<file path="src/rtl/serial_sub32.sv">
// rtl/serial_sub32.sv - digit-serial D = A - B - Bin, CHUNK bits per clock; optional Z flag via SERIAL_SUB_ZERO_FLAG_EN
module serial_sub32 #(
  parameter int WIDTH = 32,
  parameter int CHUNK = 8
) (
  input  logic             clk,
  input  logic             rst,
  input  logic             in_valid,
  output logic             in_ready,
  input  logic [WIDTH-1:0] A,
  input  logic [WIDTH-1:0] B,
  input  logic             Bin,
  output logic             out_valid,
  input  logic             out_ready,
  output logic [WIDTH-1:0] D,
  output logic             Bout,
`ifdef SERIAL_SUB_ZERO_FLAG_EN
  output logic             OV,
  output logic             Z
`else
  output logic             OV
`endif
);

  localparam int NCHUNK = WIDTH / CHUNK;
  localparam int CW     = (NCHUNK > 1) ? $clog2(NCHUNK) : 1;
  localparam logic [CW-1:0] LAST = CW'(NCHUNK - 1);

  typedef enum logic [1:0] {IDLE, CALC, DONE} state_t;

  state_t           state;
  state_t           state_nxt;
  logic [WIDTH-1:0] a_sh;
  logic [WIDTH-1:0] b_sh;
  logic             borrow;
  logic [CW-1:0]    cnt;
  logic [CHUNK-1:0] a_sl;
  logic [CHUNK-1:0] b_sl;
  logic [CHUNK-1:0] diff;
  logic [CHUNK:0]   sum;
  logic             borrow_nxt;
  logic             last;
  logic             accept;

  // Operands are shifted right each CALC cycle, so the active slice is always the low CHUNK bits.
  assign a_sl       = a_sh[CHUNK-1:0];
  assign b_sl       = b_sh[CHUNK-1:0];
  assign sum        = {1'b0, a_sl} + {1'b0, ~b_sl} + {{CHUNK{1'b0}}, ~borrow};
  assign diff       = sum[CHUNK-1:0];
  assign borrow_nxt = ~sum[CHUNK];
  assign last       = (cnt == LAST);
  assign accept     = (state == IDLE) && in_valid;

  // State register.
  always_ff @(posedge clk or posedge rst) begin
    if (rst) begin
      state <= IDLE;
    end else begin
      state <= state_nxt;
    end
  end

  // Next-state and handshake outputs.
  always_comb begin
    state_nxt = state;
    in_ready  = 1'b0;
    out_valid = 1'b0;
    case (state)
      IDLE: begin
        in_ready = 1'b1;
        if (in_valid) state_nxt = CALC;
      end
      CALC: begin
        if (last) state_nxt = DONE;
      end
      DONE: begin
        out_valid = 1'b1;
        if (out_ready) state_nxt = IDLE;
      end
      default: state_nxt = IDLE;
    endcase
  end

  // Operand capture, per-slice subtract and result/flag registers.
  always_ff @(posedge clk or posedge rst) begin
    if (rst) begin
      a_sh   <= '0;
      b_sh   <= '0;
      borrow <= 1'b0;
      cnt    <= '0;
      D      <= '0;
      Bout   <= 1'b0;
      OV     <= 1'b0;
`ifdef SERIAL_SUB_ZERO_FLAG_EN
      Z      <= 1'b0;
`endif
    end else if (accept) begin
      a_sh   <= A;
      b_sh   <= B;
      borrow <= Bin;
      cnt    <= '0;
    end else if (state == CALC) begin
      a_sh   <= a_sh >> CHUNK;
      b_sh   <= b_sh >> CHUNK;
      borrow <= borrow_nxt;
      cnt    <= cnt + CW'(1);
      for (int i = 0; i < NCHUNK; i++) begin
        if (cnt == CW'(i)) D[i*CHUNK +: CHUNK] <= diff;
      end
`ifdef SERIAL_SUB_ZERO_FLAG_EN
      if (cnt == '0) Z <= (diff == '0);
      else           Z <= Z & (diff == '0);
`endif
      // On the top slice the slice MSBs are the operand sign bits.
      if (last) begin
        Bout <= borrow_nxt;
        OV   <= (a_sl[CHUNK-1] != b_sl[CHUNK-1]) && (diff[CHUNK-1] != a_sl[CHUNK-1]);
      end
    end
  end

endmodule

</file>
<file path="config.mk">
export PLATFORM = ihp-sg13g2
export DESIGN_NAME = serial_sub32
export DESIGN_NICKNAME = d
export VERILOG_FILES = /design/src/rtl/serial_sub32.sv
export SDC_FILE = /design/constraint.sdc
export NUM_CORES = 1
export LEC_CHECK = 0
export ABC_AREA = 1
export BUFFER_PORTS_ARGS = -buffer_cell sg13g2_buf_2
export CAP_MARGIN = 20
export CORE_ASPECT_RATIO = 0.5
export CORE_UTILIZATION = 40
export CTS_BUF_LIST = sg13g2_buf_2 sg13g2_buf_4 sg13g2_buf_8
export DETAILED_ROUTE_END_ITERATION = 8
export PLACE_DENSITY = 0.67
export SYNTH_ARGS = -nofsm -noshare
export SYNTH_HDL_FRONTEND = slang
export SYNTH_SLANG_ARGS = --single-unit
</file>
<file path="constraint.sdc">
create_clock -name clk -period 2.8 [get_ports clk]
set_input_delay 0.42 -clock clk [delete_from_list [all_inputs] [get_ports clk]]
set_output_delay 0.42 -clock clk [all_outputs]
set_load 0.02 [all_outputs]
</file>
# After elaboration in Yosys (flattened, before gate mapping)
# Index checks and enable logic that the tools add are counted.
# totals
register_bits	103
latch_bits	0
mem_bits_rw	0
rom_bits	0
elab_cells	52
mem_count	0
# op_classes
addsub	3
multipliers	0
div	0
magnitude_cmp	0
n_eq_ne	10
shift	0
mux	14
bitwise	4
reduce_logical	10
# op_table
operator	count
$mux W32	4
$reduce_and A3 Y1	5
$mux W2	5
$add A8 B8 Y9	1
$add A9 B1 Y9	1
$not A8 Y8	1
$eq A2 B2 Y1 const B	3
$ne A2 B2 Y1 const B	3
$pmux W2 S3	1
$eq A2 B1 Y1 const B	2
$logic_not A2 Y1	2
$mux W1	4
$not A1 Y1	3
$add A2 B1 Y2 const B	1
$logic_and A1 B1 Y1	2
$ne A1 B1 Y1	2
$reduce_bool A2 Y1	1

# Longest topological paths before layout
# Gate-level depths: netlist of run 1.
# logic_depth
ltp_word	6
ltp_mapped	18

# Worst setup path after synthesis of run 1
# Ideal clock, no wire load.
# synth_path
path_type	register to register
start	register state[0]
end	register b_sh[10]
arrival_time_ns	1.120
setup_slack_ns	1.558
path_stages_with_launch	9
n_path_buf	2
period_less_slack_ns	1.242
path_cell_list	dfrbpq_1 > nor2_1 > nand2_1 > inv_2 > nor2_2 > inv_1 > buf_2 > buf_2 > o21ai_1
# synth_via
elab_chain_cells	3
# synth_lines
element	line_no	rtl
start: declaration	31	state_t state;
start signal: assignment	59	state <= state_nxt;
$logic_not A2 Y1	52	assign accept = (state == IDLE) && in_valid;
$logic_and A1 B1 Y1	52	
$mux W32 or $reduce_bool A2 Y1 (tied branches)	n/a	
end signal: assignment	104	b_sh <= b_sh >> CHUNK;
end: declaration	34	logic [WIDTH-1:0] b_sh;
# Several ways; a longest one is shown, not always the timed one.
# A chain may end at the register's enable or synchronous reset.

# Worst setup path after layout of run 1
# layout_path
start	register state[0]
end	register b_sh[14]
# The elaborated chain is that of the path after synthesis.

==> qor.log, run 1 <==
INFO  power          vdd_drop_max=8.46mV
INFO  die            pin_count=105
INFO  clock_network  clkSlewWorstSetupHoldPaths=30ps
INFO  finish         post_route_cells_drive_above_1_share=22.2%
INFO  critical_path  cp_data_required_time=2900ps
INFO  synth          synth_cells=465
INFO  synth          synth-simple-area-share=10.8%
INFO  critical_path  critical_path_arrival=1570ps
INFO  flow_run       drv.max_cap_violation_count=0
INFO  timing         fin_worst_skew=3.06ps
INFO  clock_network  htree_levels=4
INFO  timing         grt_setup_unrepaired=no
INFO  synth          post_synth_mux_area_share=0%
INFO  synth          synth_warnings=1
INFO  outcome        failed_checks=fanout limit
INFO  routing        drt_first_iter_violations=208
INFO  timing         finalSetupViolCount=0
INFO  finish         number_of_nets_in_the_layout=687
INFO  routing        top_layer_used=Metal5
INFO  clock_network  postCtsSetupRepairBufs=0
INFO  synth          yosysUniqueCellTypes=22
INFO  die            fp.dieArea=32000squm
INFO  routing        avgViaCountPerCell=5.65
INFO  critical_path  timing_worst_setup_path_type=reg -> reg
INFO  power          pwr_density_cell=603nW/um^2
INFO  power          pwr-share-clk=13.7%
INFO  clock_network  cts_tree=done
INFO  synth          synth-compound-area-share=17.4%
INFO  outcome        outcome=complete, but fails checks
INFO  die            design.core.area=19700squm
INFO  synth          synthTopCellsByCount=sg13g2_dfrbpq_1, sg13g2_inv_1, sg13g2_o21ai_1, sg13g2_a22oi_1, sg13g2_nand2_1
INFO  timing         timing.final.max_slew_violations=0
INFO  routing        avgRoutedWirePerCell=24.5um
INFO  power          static-leakage-power=673nW
INFO  clock_network  cts_buffers=17
INFO  routing        detailroute.wirelength.metal3=6.58mm
INFO  clock_network  clock_tree.buffer_depth=2
INFO  synth          netlist_area=8100squm
INFO  synth          synth.largest_area_cell=sg13g2_dfrbpq_1
INFO  clock_network  clkLatencyLatePin=230ps
INFO  critical_path  end_kind=register
INFO  power          net-switching-power=1.76mW
INFO  critical_path  r2r_cells=8
INFO  die            well_tap_count=0
INFO  timing         timing.final.ws_setup=1330ps
INFO  global_route   grt_overflow=0
INFO  power          combinationalPowerShare=31.8%
INFO  placed_design  place.gp.congestion=0.485
INFO  timing         relSlewSlack=90.4%
INFO  placed_design  buffer_ports.inserted=104
INFO  finish         final_util=49.2%
INFO  power          power.internal=4.09mW
INFO  routing        drc=0
INFO  power          finalPower=5.86mW
INFO  synth          yosysTopAreaCellShare=62.3%
INFO  timing         max_freq=0.680GHz
INFO  placed_design  place_ws=1300ps
INFO  synth          synth.top_cells.by_area=sg13g2_dfrbpq_1, sg13g2_o21ai_1, sg13g2_a22oi_1
INFO  placed_design  hpwlAfterDp=12.5mm
INFO  global_route   largest_net_degree_at_the_start_of_global_routing=17
INFO  critical_path  worst-r2r-setup-slack=1330ps
INFO  routing        postRouteAntennaNets=0
INFO  synth          ys_seq_elements=103
INFO  clock_network  root_cell_of_the_clock_tree=sg13g2_buf_8
INFO  placed_design  post_place_cell_area=9260squm
INFO  synth          synth_xor_area_share=2.33%
INFO  routing        postRouteWirelength=15.3mm
INFO  timing         slew_at_the_pin_closest_to_its_max_slew_limit=242ps
INFO  power          power_switching_share=30.1%
INFO  finish         diodes=0
INFO  die            floorplan.initialDensity=41.1%
INFO  timing         fin_crit=1470ps
INFO  die            std_cell_rows=26
INFO  critical_path  start_kind=register
INFO  timing         timing.setup.tns=0ps
INFO  routing        routed_length_on_metal4=347um
INFO  min_path       hold_depth=2
INFO  timing         final.period_utilization=52.6%
INFO  die            die-width=236um
INFO  synth          synth-seq-area-share=62.3%
INFO  finish         area_growth=19.8%
INFO  global_route   grt_pass1_wl=23.9mm
INFO  global_route   via_count_of_the_first_global_routing_pass=3778
INFO  global_route   number_of_antenna_violations_at_the_first_check_in_global_routing=0
INFO  routing        route.vias.total=3533
INFO  synth          largest_family_of_logic_cells_by_synthesized_area=compound AO/OA/AOI/OAI gates
INFO  global_route   grt_util_all_layers=6.47%
INFO  synth          syn_nets=534
INFO  clock_network  post_cts_resized=0
INFO  critical_path  cp_max_fo=8
INFO  routing        drt_first_pass_iters=4
INFO  min_path       worstHoldPathType=reg -> reg
INFO  clock_network  ctsHoldBuffers=0
INFO  routing        routedLengthmetal2=8.36mm
INFO  synth          post_synth.cell_area_avg=17.4squm
INFO  clock_network  numClockSinks=103
INFO  synth          synth_flop_cell=sg13g2_dfrbpq_1
INFO  timing         max_fanout_violation_count=1
INFO  power          seq_power_share=54.6%
INFO  timing         hold_viol_final=0
INFO  die            dieHeight=136um
INFO  synth          count_leader_synth=sg13g2_dfrbpq_1
INFO  finish         postLayoutCellArea=9710squm
critical path: stages, from the launching register on:
cell and delay [ps]:
sg13g2_dfrbpq_1 190, sg13g2_inv_1 40, sg13g2_nor2_1 200, sg13g2_buf_1 210, sg13g2_buf_1 170, sg13g2_buf_1 160, sg13g2_buf_1 190, sg13g2_a22oi_1 120
sg13g2_o21ai_1 60
cells by family (layout without fill, tap and decap cells):
group / after synthesis / count (layout)
AOI/OAI and AO/OA: 145 / 145
and+or+nand+nor: 107 / 107
DFF: 103 / 103
buffers and inverters: 97 / 257
xor gates and xnor gates: 13 / 13
state kept, by name, indices dropped and copies added, names as in the netlist:
signal,flops
a_sh,32
cnt,2
OV,1
D,32
Bout,1
state,2
b_sh,32
borrow,1
power by group through the flow:
stage	Sequential, mW	Clock, mW	Combinational, mW
3_5_place_dp	3.22	0	1.89
5_1_grt	3.26	0.871	2.12
2_1_floorplan	3.30	0	1.17
4_1_cts	3.20	0.821	1.90
6_report	3.20	0.800	1.86
3_3_place_gp	3.22	0	1.84
cells in the final DEF, fill, tap and decap left out, drive strengths merged, types with 2 or more instances in the layout:
cell    count
buf       174
dfrbpq    103
inv        83
o21ai      66
nand2      54
a22oi      49
nor2       36
a21oi      29
xnor2      12
nand3       7
nand2b      4
nor3        3
nor2b       2
metal layers:
layer | up-vias | GRT usage, %
Metal1 | 1931 | -
Metal2 | 1542 | 16.2
Metal3 | 58 | 10.3
Metal4 | 2 | 0
Metal5 | - | 0
through the flow:
step                instances  hold WS, ps
finish                    625          290
global route              625          307
CTS                       625          293
detailed placement        599          283
global placement          599          281
floorplan                 465          269
final cells by class:
type                    count  area, sq um
fillers                  1161        10000
clock inverters             9         49.0
multi-input cells         265         2470
repair buffers            157         1330
inverters                  74          410
flip-flops and latches    103         5050
clock buffers              17          401
path summary, 6_finish.rpt:
kind / startpoint / endpoint
worst max-delay path: state[0]$_DFFE_PP0P_ / b_sh[14]$_DFFE_PP0P_
worst min-delay path: a_sh[24]$_DFFE_PP0P_ / a_sh[24]$_DFFE_PP0P_
worst max register to register: state[0]$_DFFE_PP0P_ / b_sh[14]$_DFFE_PP0P_
worst min register to register: a_sh[24]$_DFFE_PP0P_ / a_sh[24]$_DFFE_PP0P_
max in group asynchronous: rst / b_sh[19]$_DFFE_PP0P_
min in group asynchronous: rst / cnt[1]$_DFFE_PP0P_
Note: power is estimated with default switching activity, not from simulation.
==> inputs of run 2 (changes only) <==
- PLACE_DENSITY: 0.67 -> 0.69
- clock period: 2.8 -> 1.3 ns (I/O delays scaled with it)
==> run 2 against run 1 <==
Against the previous run: the flow still finishes with violations (fanout limit); power grew 120%; final area grew 2.1%; combinational power grew 130%; cell count grew 2.6%; core utilization grew 1.0 points; flip-flop and latch count is the same; sequential power grew 120%; clock power grew 110%; worst setup slack lost 1300 ps; non-clock buffer count grew 16; count of clock-buffer cells in the layout is the same; first-iteration DRC count shrank 30%; largest cell class unchanged; largest power group unchanged.
==> qor.log, run 2 (synthesis gave the netlist of run 1 again) <==
INFO  timing         finalSetupViolCount=0
INFO  routing        route.vias.total=3578
INFO  critical_path  cp_slowest_cell=sg13g2_dfrbpq_2
INFO  clock_network  cts_tree=done
INFO  timing         fin_crit=1280ps
INFO  finish         final_cell_mix=sg13g2_buf_2, sg13g2_dfrbpq_1, sg13g2_inv_1, sg13g2_o21ai_1, sg13g2_buf_1
INFO  global_route   number_of_antenna_violations_at_the_first_check_in_global_routing=0
INFO  die            design.core.area=19700squm
INFO  routing        postRouteWirelength=15.4mm
INFO  die            die-width=236um
INFO  die            pin_count=105
INFO  timing         max_fanout_violation_count=1
INFO  timing         final_layout_worst_hold_slack=137ps
INFO  critical_path  critical-path-max-stage-delay=190ps
INFO  clock_network  root_cell_of_the_clock_tree=sg13g2_buf_8
INFO  critical_path  timing_worst_setup_path_type=reg -> reg
INFO  finish         diodes=0
INFO  power          pwr_density_cell=1300nW/um^2
INFO  routing        drc=0
INFO  placed_design  place.gp.congestion=0.489
INFO  power          seq_power_share=53.5%
INFO  global_route   grt_util_all_layers=6.56%
INFO  global_route   grt_overflow=0
INFO  routing        routedLengthmetal2=8.66mm
INFO  routing        drt_first_iter_violations=146
INFO  placed_design  place_ws=2.78ps
INFO  critical_path  start_kind=register
INFO  critical_path  cpLargestDelayFamily=simple AND/OR/NAND/NOR gates
INFO  power          combinationalPowerShare=33.1%
INFO  power          pwr-share-clk=13.4%
INFO  routing        drt_first_pass_iters=4
INFO  finish         number_of_nets_in_the_layout=703
INFO  critical_path  cp_max_fo=4
INFO  finish         biggestRegsByFlops=D x32, a_sh x32, b_sh x32
INFO  clock_network  clkSlewWorstSetupHoldPaths=30ps
INFO  die            std_cell_rows=26
INFO  timing         timing.final.max_slew_violations=0
INFO  die            floorplan.initialDensity=41.1%
INFO  timing         max_freq=0.780GHz
INFO  global_route   largest_net_degree_at_the_start_of_global_routing=17
INFO  die            well_tap_count=0
INFO  critical_path  crit_path_top_cell_by_count=sg13g2_nand2_2
INFO  timing         grt_setup_unrepaired=yes
INFO  timing         timing.final.ws_setup=18.3ps
INFO  power          net-switching-power=3.87mW
INFO  routing        postRouteAntennaNets=0
INFO  critical_path  critical_path_arrival=1390ps
INFO  outcome        failed_checks=fanout limit
INFO  power          vdd_drop_max=18.2mV
INFO  timing         fin_worst_skew=4.36ps
INFO  power          static-leakage-power=670nW
INFO  finish         post_route_cells_drive_above_1_share=25.3%
INFO  timing         slew_at_the_pin_closest_to_its_max_slew_limit=274ps
INFO  routing        detailroute.wirelength.metal3=6.57mm
INFO  timing         hold_viol_final=0
INFO  clock_network  clock_tree.buffer_depth=2
INFO  routing        routed_length_on_metal4=207um
INFO  global_route   grt_pass1_wl=24.1mm
INFO  clock_network  clkLatencyLatePin=230ps
INFO  clock_network  numClockSinks=103
INFO  critical_path  cp_cell_instances=inv_4, nor2_2, o21ai_1, nand2_1, nand2_2, nand2_2, nand2_2, nand2_2, nand2_2, nand2_2, nand2_2, nand2_2, nand2_2, nand2_2, nand3_1, nand3_1, nand2_1
INFO  die            fp.dieArea=32000squm
INFO  finish         area_growth=22.3%
INFO  min_path       worstHoldPathType=in -> reg
INFO  routing        avgViaCountPerCell=5.58
INFO  clock_network  htree_levels=4
INFO  power          power.internal=9.00mW
INFO  routing        avgRoutedWirePerCell=24.1um
INFO  critical_path  critical_path.n_buffers_inverters=1
INFO  critical_path  end_kind=register
INFO  die            dieHeight=136um
INFO  global_route   via_count_of_the_first_global_routing_pass=3794
INFO  clock_network  cts_buffers=17
INFO  outcome        outcome=complete, but fails checks
INFO  placed_design  buffer_ports.inserted=104
INFO  critical_path  cp_data_required_time=1410ps
INFO  flow_run       drv.max_cap_violation_count=0
INFO  finish         layout.cells.most_common=sg13g2_buf_2
INFO  timing         relSlewSlack=89.1%
INFO  power          power_switching_share=30.1%
INFO  timing         final.period_utilization=98.6%
INFO  placed_design  hpwlAfterDp=12.4mm
## run 2: changes by cell type in the layout (fill, tap and decap cells not counted), sizes merged
cell,delta
buf,+16
## run 2: through the flow
stage / util, % / TNS [ps] / total power, mW / cell area (sq um) / cells
2_1_floorplan: - / 0 / 9.61 / 8110 / 465
3_3_place_gp: 47.7 / 0 / 11.0 / 9410 / 611
3_5_place_dp: 47.7 / 0 / 11.1 / 9410 / 611
4_1_cts: 50.0 / 0 / 12.9 / 9860 / 637
5_1_grt: 50.3 / -767 / 13.7 / 9910 / 641
6_report: 50.3 / 0 / 12.9 / 9910 / 641
## run 2: worst paths after layout
| check | end | from | slack [ps] | cells after the start |
|---|---|---|---|---|
| worst max-delay path | D[15]$_DFFE_PP0P_ | b_sh[0]$_DFFE_PP0P_ | 20 | 17 |
| worst min-delay path | a_sh[27]$_DFFE_PP0P_ | A[27] | 140 | 3 |
| worst max register to register | D[15]$_DFFE_PP0P_ | b_sh[0]$_DFFE_PP0P_ | 20 | 17 |
| worst min register to register | a_sh[25]$_DFFE_PP0P_ | a_sh[25]$_DFFE_PP0P_ | 290 | 2 |
| max in group asynchronous | b_sh[18]$_DFFE_PP0P_ | rst | 680 | 4 |
| min in group asynchronous | b_sh[4]$_DFFE_PP0P_ | rst | 210 | 2 |
## run 2: layout make-up
| type | instances | area, sq um |
|---|---|---|
| fill | 1138 | 9810 |
| sequential | 103 | 5050 |
| multi-input combinational | 265 | 2490 |
| timing repair buffer | 173 | 1510 |
| inverter | 74 | 415 |
| clock buffer | 17 | 401 |
| clock inverter | 9 | 49.0 |
## run 2: routing by layer
metal / part of all wire (%) / vias up / track usage, %
Metal5: 0 / - / 0
Metal4: 1.3 / 0 / 0
Metal1: - / 1972 / -
Metal2: 56 / 1556 / 16.6
Metal3: 43 / 50 / 10.4
## run 2: what timing repair did
item,4_1_cts,5_1_grt
endpoints found under the setup margin,1,13
gates cloned,0,0
resized for setup,0,6
pin swaps,1,6
hold buffers,0,0
setup buffers,0,4
## run 2: power by group through the flow
stage | logic (mW) | clock network [mW] | registers [mW]
floorplan | 2.53 | 0 | 7.08
global placement | 4.13 | 0 | 6.92
detailed placement | 4.20 | 0 | 6.94
CTS | 4.22 | 1.76 | 6.90
global route | 4.83 | 1.88 | 7.01
finish | 4.26 | 1.72 | 6.89
## run 2: worst register-to-register path: cells and delay by family (launching register included)
kind,cells,stage delay [ps]
AO/OA/AOI/OAI,1,80
flip-flops,1,190
AND/OR/NAND/NOR,15,880
buffers and inverters,1,30
==> inputs of run 3 (changes only) <==
- CORE_UTILIZATION: 40 -> 55
- PLACE_DENSITY: 0.69 -> 0.87
- clock period: 1.3 -> 1.5 ns (I/O delays scaled with it)
==> run 3 against run 2 <==
Against the previous run: the flow still finishes with violations (fanout limit); sequential power is 13% lower; global-route usage up 1.6 points; worst setup slack gained 120 ps; die area down 22%; clock power down 13%; critical endpoint is now D[23]$_DFFE_PP0P_; largest cell class unchanged.
==> qor.log, run 3 (synthesis gave the netlist of run 1 again) <==
INFO  power          static-leakage-power=348nW
INFO  global_route   largest_net_degree_at_the_start_of_global_routing=17
INFO  clock_network  htree_levels=4
INFO  finish         final_cells=629
INFO  timing         timing.setup.tns=0ps
INFO  min_path       timing.hold.worst.start=B[27]
INFO  timing         max_freq=0.733GHz
INFO  die            well_tap_count=0
INFO  placed_design  hpwlAfterDp=12.1mm
INFO  finish         final_cell_mix=sg13g2_buf_2, sg13g2_dfrbpq_1, sg13g2_inv_1, sg13g2_o21ai_1, sg13g2_buf_1
INFO  die            std_cell_rows=22
INFO  placed_design  buffer_ports.inserted=104
INFO  clock_network  clkSlewWorstSetupHoldPaths=30ps
INFO  die            die-width=207um
INFO  power          pwr_density_cell=1130nW/um^2
INFO  timing         relSlewSlack=91.0%
INFO  finish         biggestRegsByFlops=D x32, a_sh x32, b_sh x32
INFO  clock_network  root_cell_of_the_clock_tree=sg13g2_buf_8
INFO  critical_path  cp_data_required_time=1610ps
INFO  min_path       hold_end=b_sh[27]$_DFFE_PP0P_
INFO  global_route   grt_pass1_wl=23.3mm
INFO  routing        avgViaCountPerCell=5.72
INFO  finish         multi_input_area=2480squm
INFO  timing         final_layout_worst_hold_slack=165ps
INFO  critical_path  cp_max_fo=4
INFO  timing         fin_worst_skew=3.42ps
INFO  timing         fin_crit=1360ps
INFO  finish         regArea=5050squm
INFO  global_route   via_count_of_the_first_global_routing_pass=3649
INFO  critical_path  crit-reg2reg-capture=D[23]$_DFFE_PP0P_
INFO  min_path       hold_depth=3
INFO  global_route   grt_util_all_layers=8.18%
INFO  die            fp.dieArea=25000squm
INFO  critical_path  r2r_cells=18
INFO  power          vdd_drop_max=12.1mV
INFO  clock_network  cts_tree=done
INFO  critical_path  critical_path_arrival=1480ps
INFO  routing        drt_first_iter_violations=175
INFO  flow_run       drv.max_cap_violation_count=0
INFO  finish         layout.filler_cells=646
INFO  routing        avgRoutedWirePerCell=23.9um
INFO  min_path       worstHoldPathType=in -> reg
INFO  timing         timing.final.max_slew_violations=0
INFO  critical_path  end_kind=register
INFO  clock_network  clkLatencyLatePin=230ps
INFO  routing        postRouteAntennaNets=0
INFO  die            dieHeight=121um
INFO  critical_path  timing_worst_setup_path_type=reg -> reg
INFO  finish         layout.cells.most_common=sg13g2_buf_2
INFO  clock_network  cts_buffers=17
INFO  finish         area_growth=20.7%
INFO  timing         final.period_utilization=90.9%
INFO  timing         max_fanout_violation_count=1
INFO  outcome        failed_checks=fanout limit
INFO  critical_path  launching_point_of_the_worst_reg2reg_path=b_sh[0]$_DFFE_PP0P_
INFO  timing         finalSetupViolCount=0
INFO  timing         slew_at_the_pin_closest_to_its_max_slew_limit=226ps
INFO  outcome        outcome=complete, but fails checks
INFO  routing        drc=0
INFO  finish         number_of_nets_in_the_layout=691
INFO  clock_network  clock_tree.buffer_depth=2
INFO  critical_path  start_kind=register
INFO  clock_network  numClockSinks=103
INFO  placed_design  place.gp.congestion=0.503
INFO  die            floorplan.initialDensity=56.9%
INFO  die            pin_count=105
INFO  routing        postRouteWirelength=15.0mm
INFO  critical_path  worst-r2r-setup-slack=140ps
INFO  global_route   grt_overflow=0
INFO  finish         post_route_cells_drive_above_1_share=23.8%
INFO  routing        route.vias.total=3595
INFO  global_route   number_of_antenna_violations_at_the_first_check_in_global_routing=0
INFO  placed_design  placed_cells=602
INFO  finish         diodes=0
INFO  die            design.core.area=14300squm
INFO  routing        drt_first_pass_iters=4
INFO  timing         hold_viol_final=0
INFO  power          finalPower=11.1mW
-- run 3: cell count changes in the layout (fill, tap and decap cells not counted), sizes merged --
cell | before | now
buf | 190 | 178
-- run 3: final cells by class --
class	count	share of cell area, %
clock buffers	17	4.10
multi-input cells	265	25.3
repair buffers	161	14.2
flip-flops and latches	103	51.6
inverters	74	4.21
clock inverters	9	0.501
-- run 3: critical path, cell delays in order (launching register included) --
cell	delay (ps)
sg13g2_dfrbpq_2	190
sg13g2_inv_4	30
sg13g2_nor2_2	30
sg13g2_o21ai_1	140
sg13g2_nand2_1	90
sg13g2_nand2_2	50
sg13g2_nand2_2	50
sg13g2_nand2_2	50
sg13g2_nand2_2	50
sg13g2_nand2_2	40
sg13g2_nand2_2	50
sg13g2_nand2_2	50
sg13g2_nand2_2	50
sg13g2_nand2_2	50
sg13g2_nand2_2	70
sg13g2_nand3_1	50
sg13g2_buf_4	100
sg13g2_nand3_1	70
sg13g2_nand2_1	40
-- run 3: what timing repair did --
| action | CTS | global route |
|---|---|---|
| hold buffers | 0 | 0 |
| endpoints found under the setup margin | 0 | 4 |
| setup buffers | 0 | 1 |
| gates resized for setup | 0 | 3 |
-- run 3: routing by layer --
layer	global-route usage (%)	routed length (um)	vias to the layer above
Metal4	0	502	0
Metal5	0	0	-
Metal1	-	-	1946
Metal3	12.7	6430	91
Metal2	21.0	8080	1558
-- run 3: worst max path at each step --
| stage | slack [ps] | endpoint | cells after the start | startpoint |
|---|---|---|---|---|
| 3_5_place_dp | 130 | D[7]$_DFFE_PP0P_ | 17 | b_sh[0]$_DFFE_PP0P_ |
| 2_1_floorplan | 170 | Bout$_DFFE_PP0P_ | 1 | rst |
| 5_1_grt | -10 | D[23]$_DFFE_PP0P_ | 18 | b_sh[0]$_DFFE_PP0P_ |
| 4_1_cts | 130 | D[7]$_DFFE_PP0P_ | 17 | b_sh[0]$_DFFE_PP0P_ |
| 6_report | 140 | D[23]$_DFFE_PP0P_ | 18 | b_sh[0]$_DFFE_PP0P_ |
| 3_3_place_gp | 190 | D[23]$_DFFE_PP0P_ | 17 | b_sh[0]$_DFFE_PP0P_ |
-- run 3: power by group --
part,total [mW],switching (mW),internal (mW)
Sequential,5.98,0.450,5.53
Clock,1.49,0.643,0.844
Combinational,3.59,2.25,1.34
Total,11.1,3.34,7.72
-- run 3: stage by stage --
stage / area [sq um] / setup WS, ps / util [%]
global route: 9780 / -14.1 / 68.6
floorplan: 8100 / 166 / -
global placement: 9310 / 193 / 65.3
finish: 9780 / 136 / 68.6
detailed placement: 9310 / 131 / 65.3
CTS: 9760 / 127 / 68.5
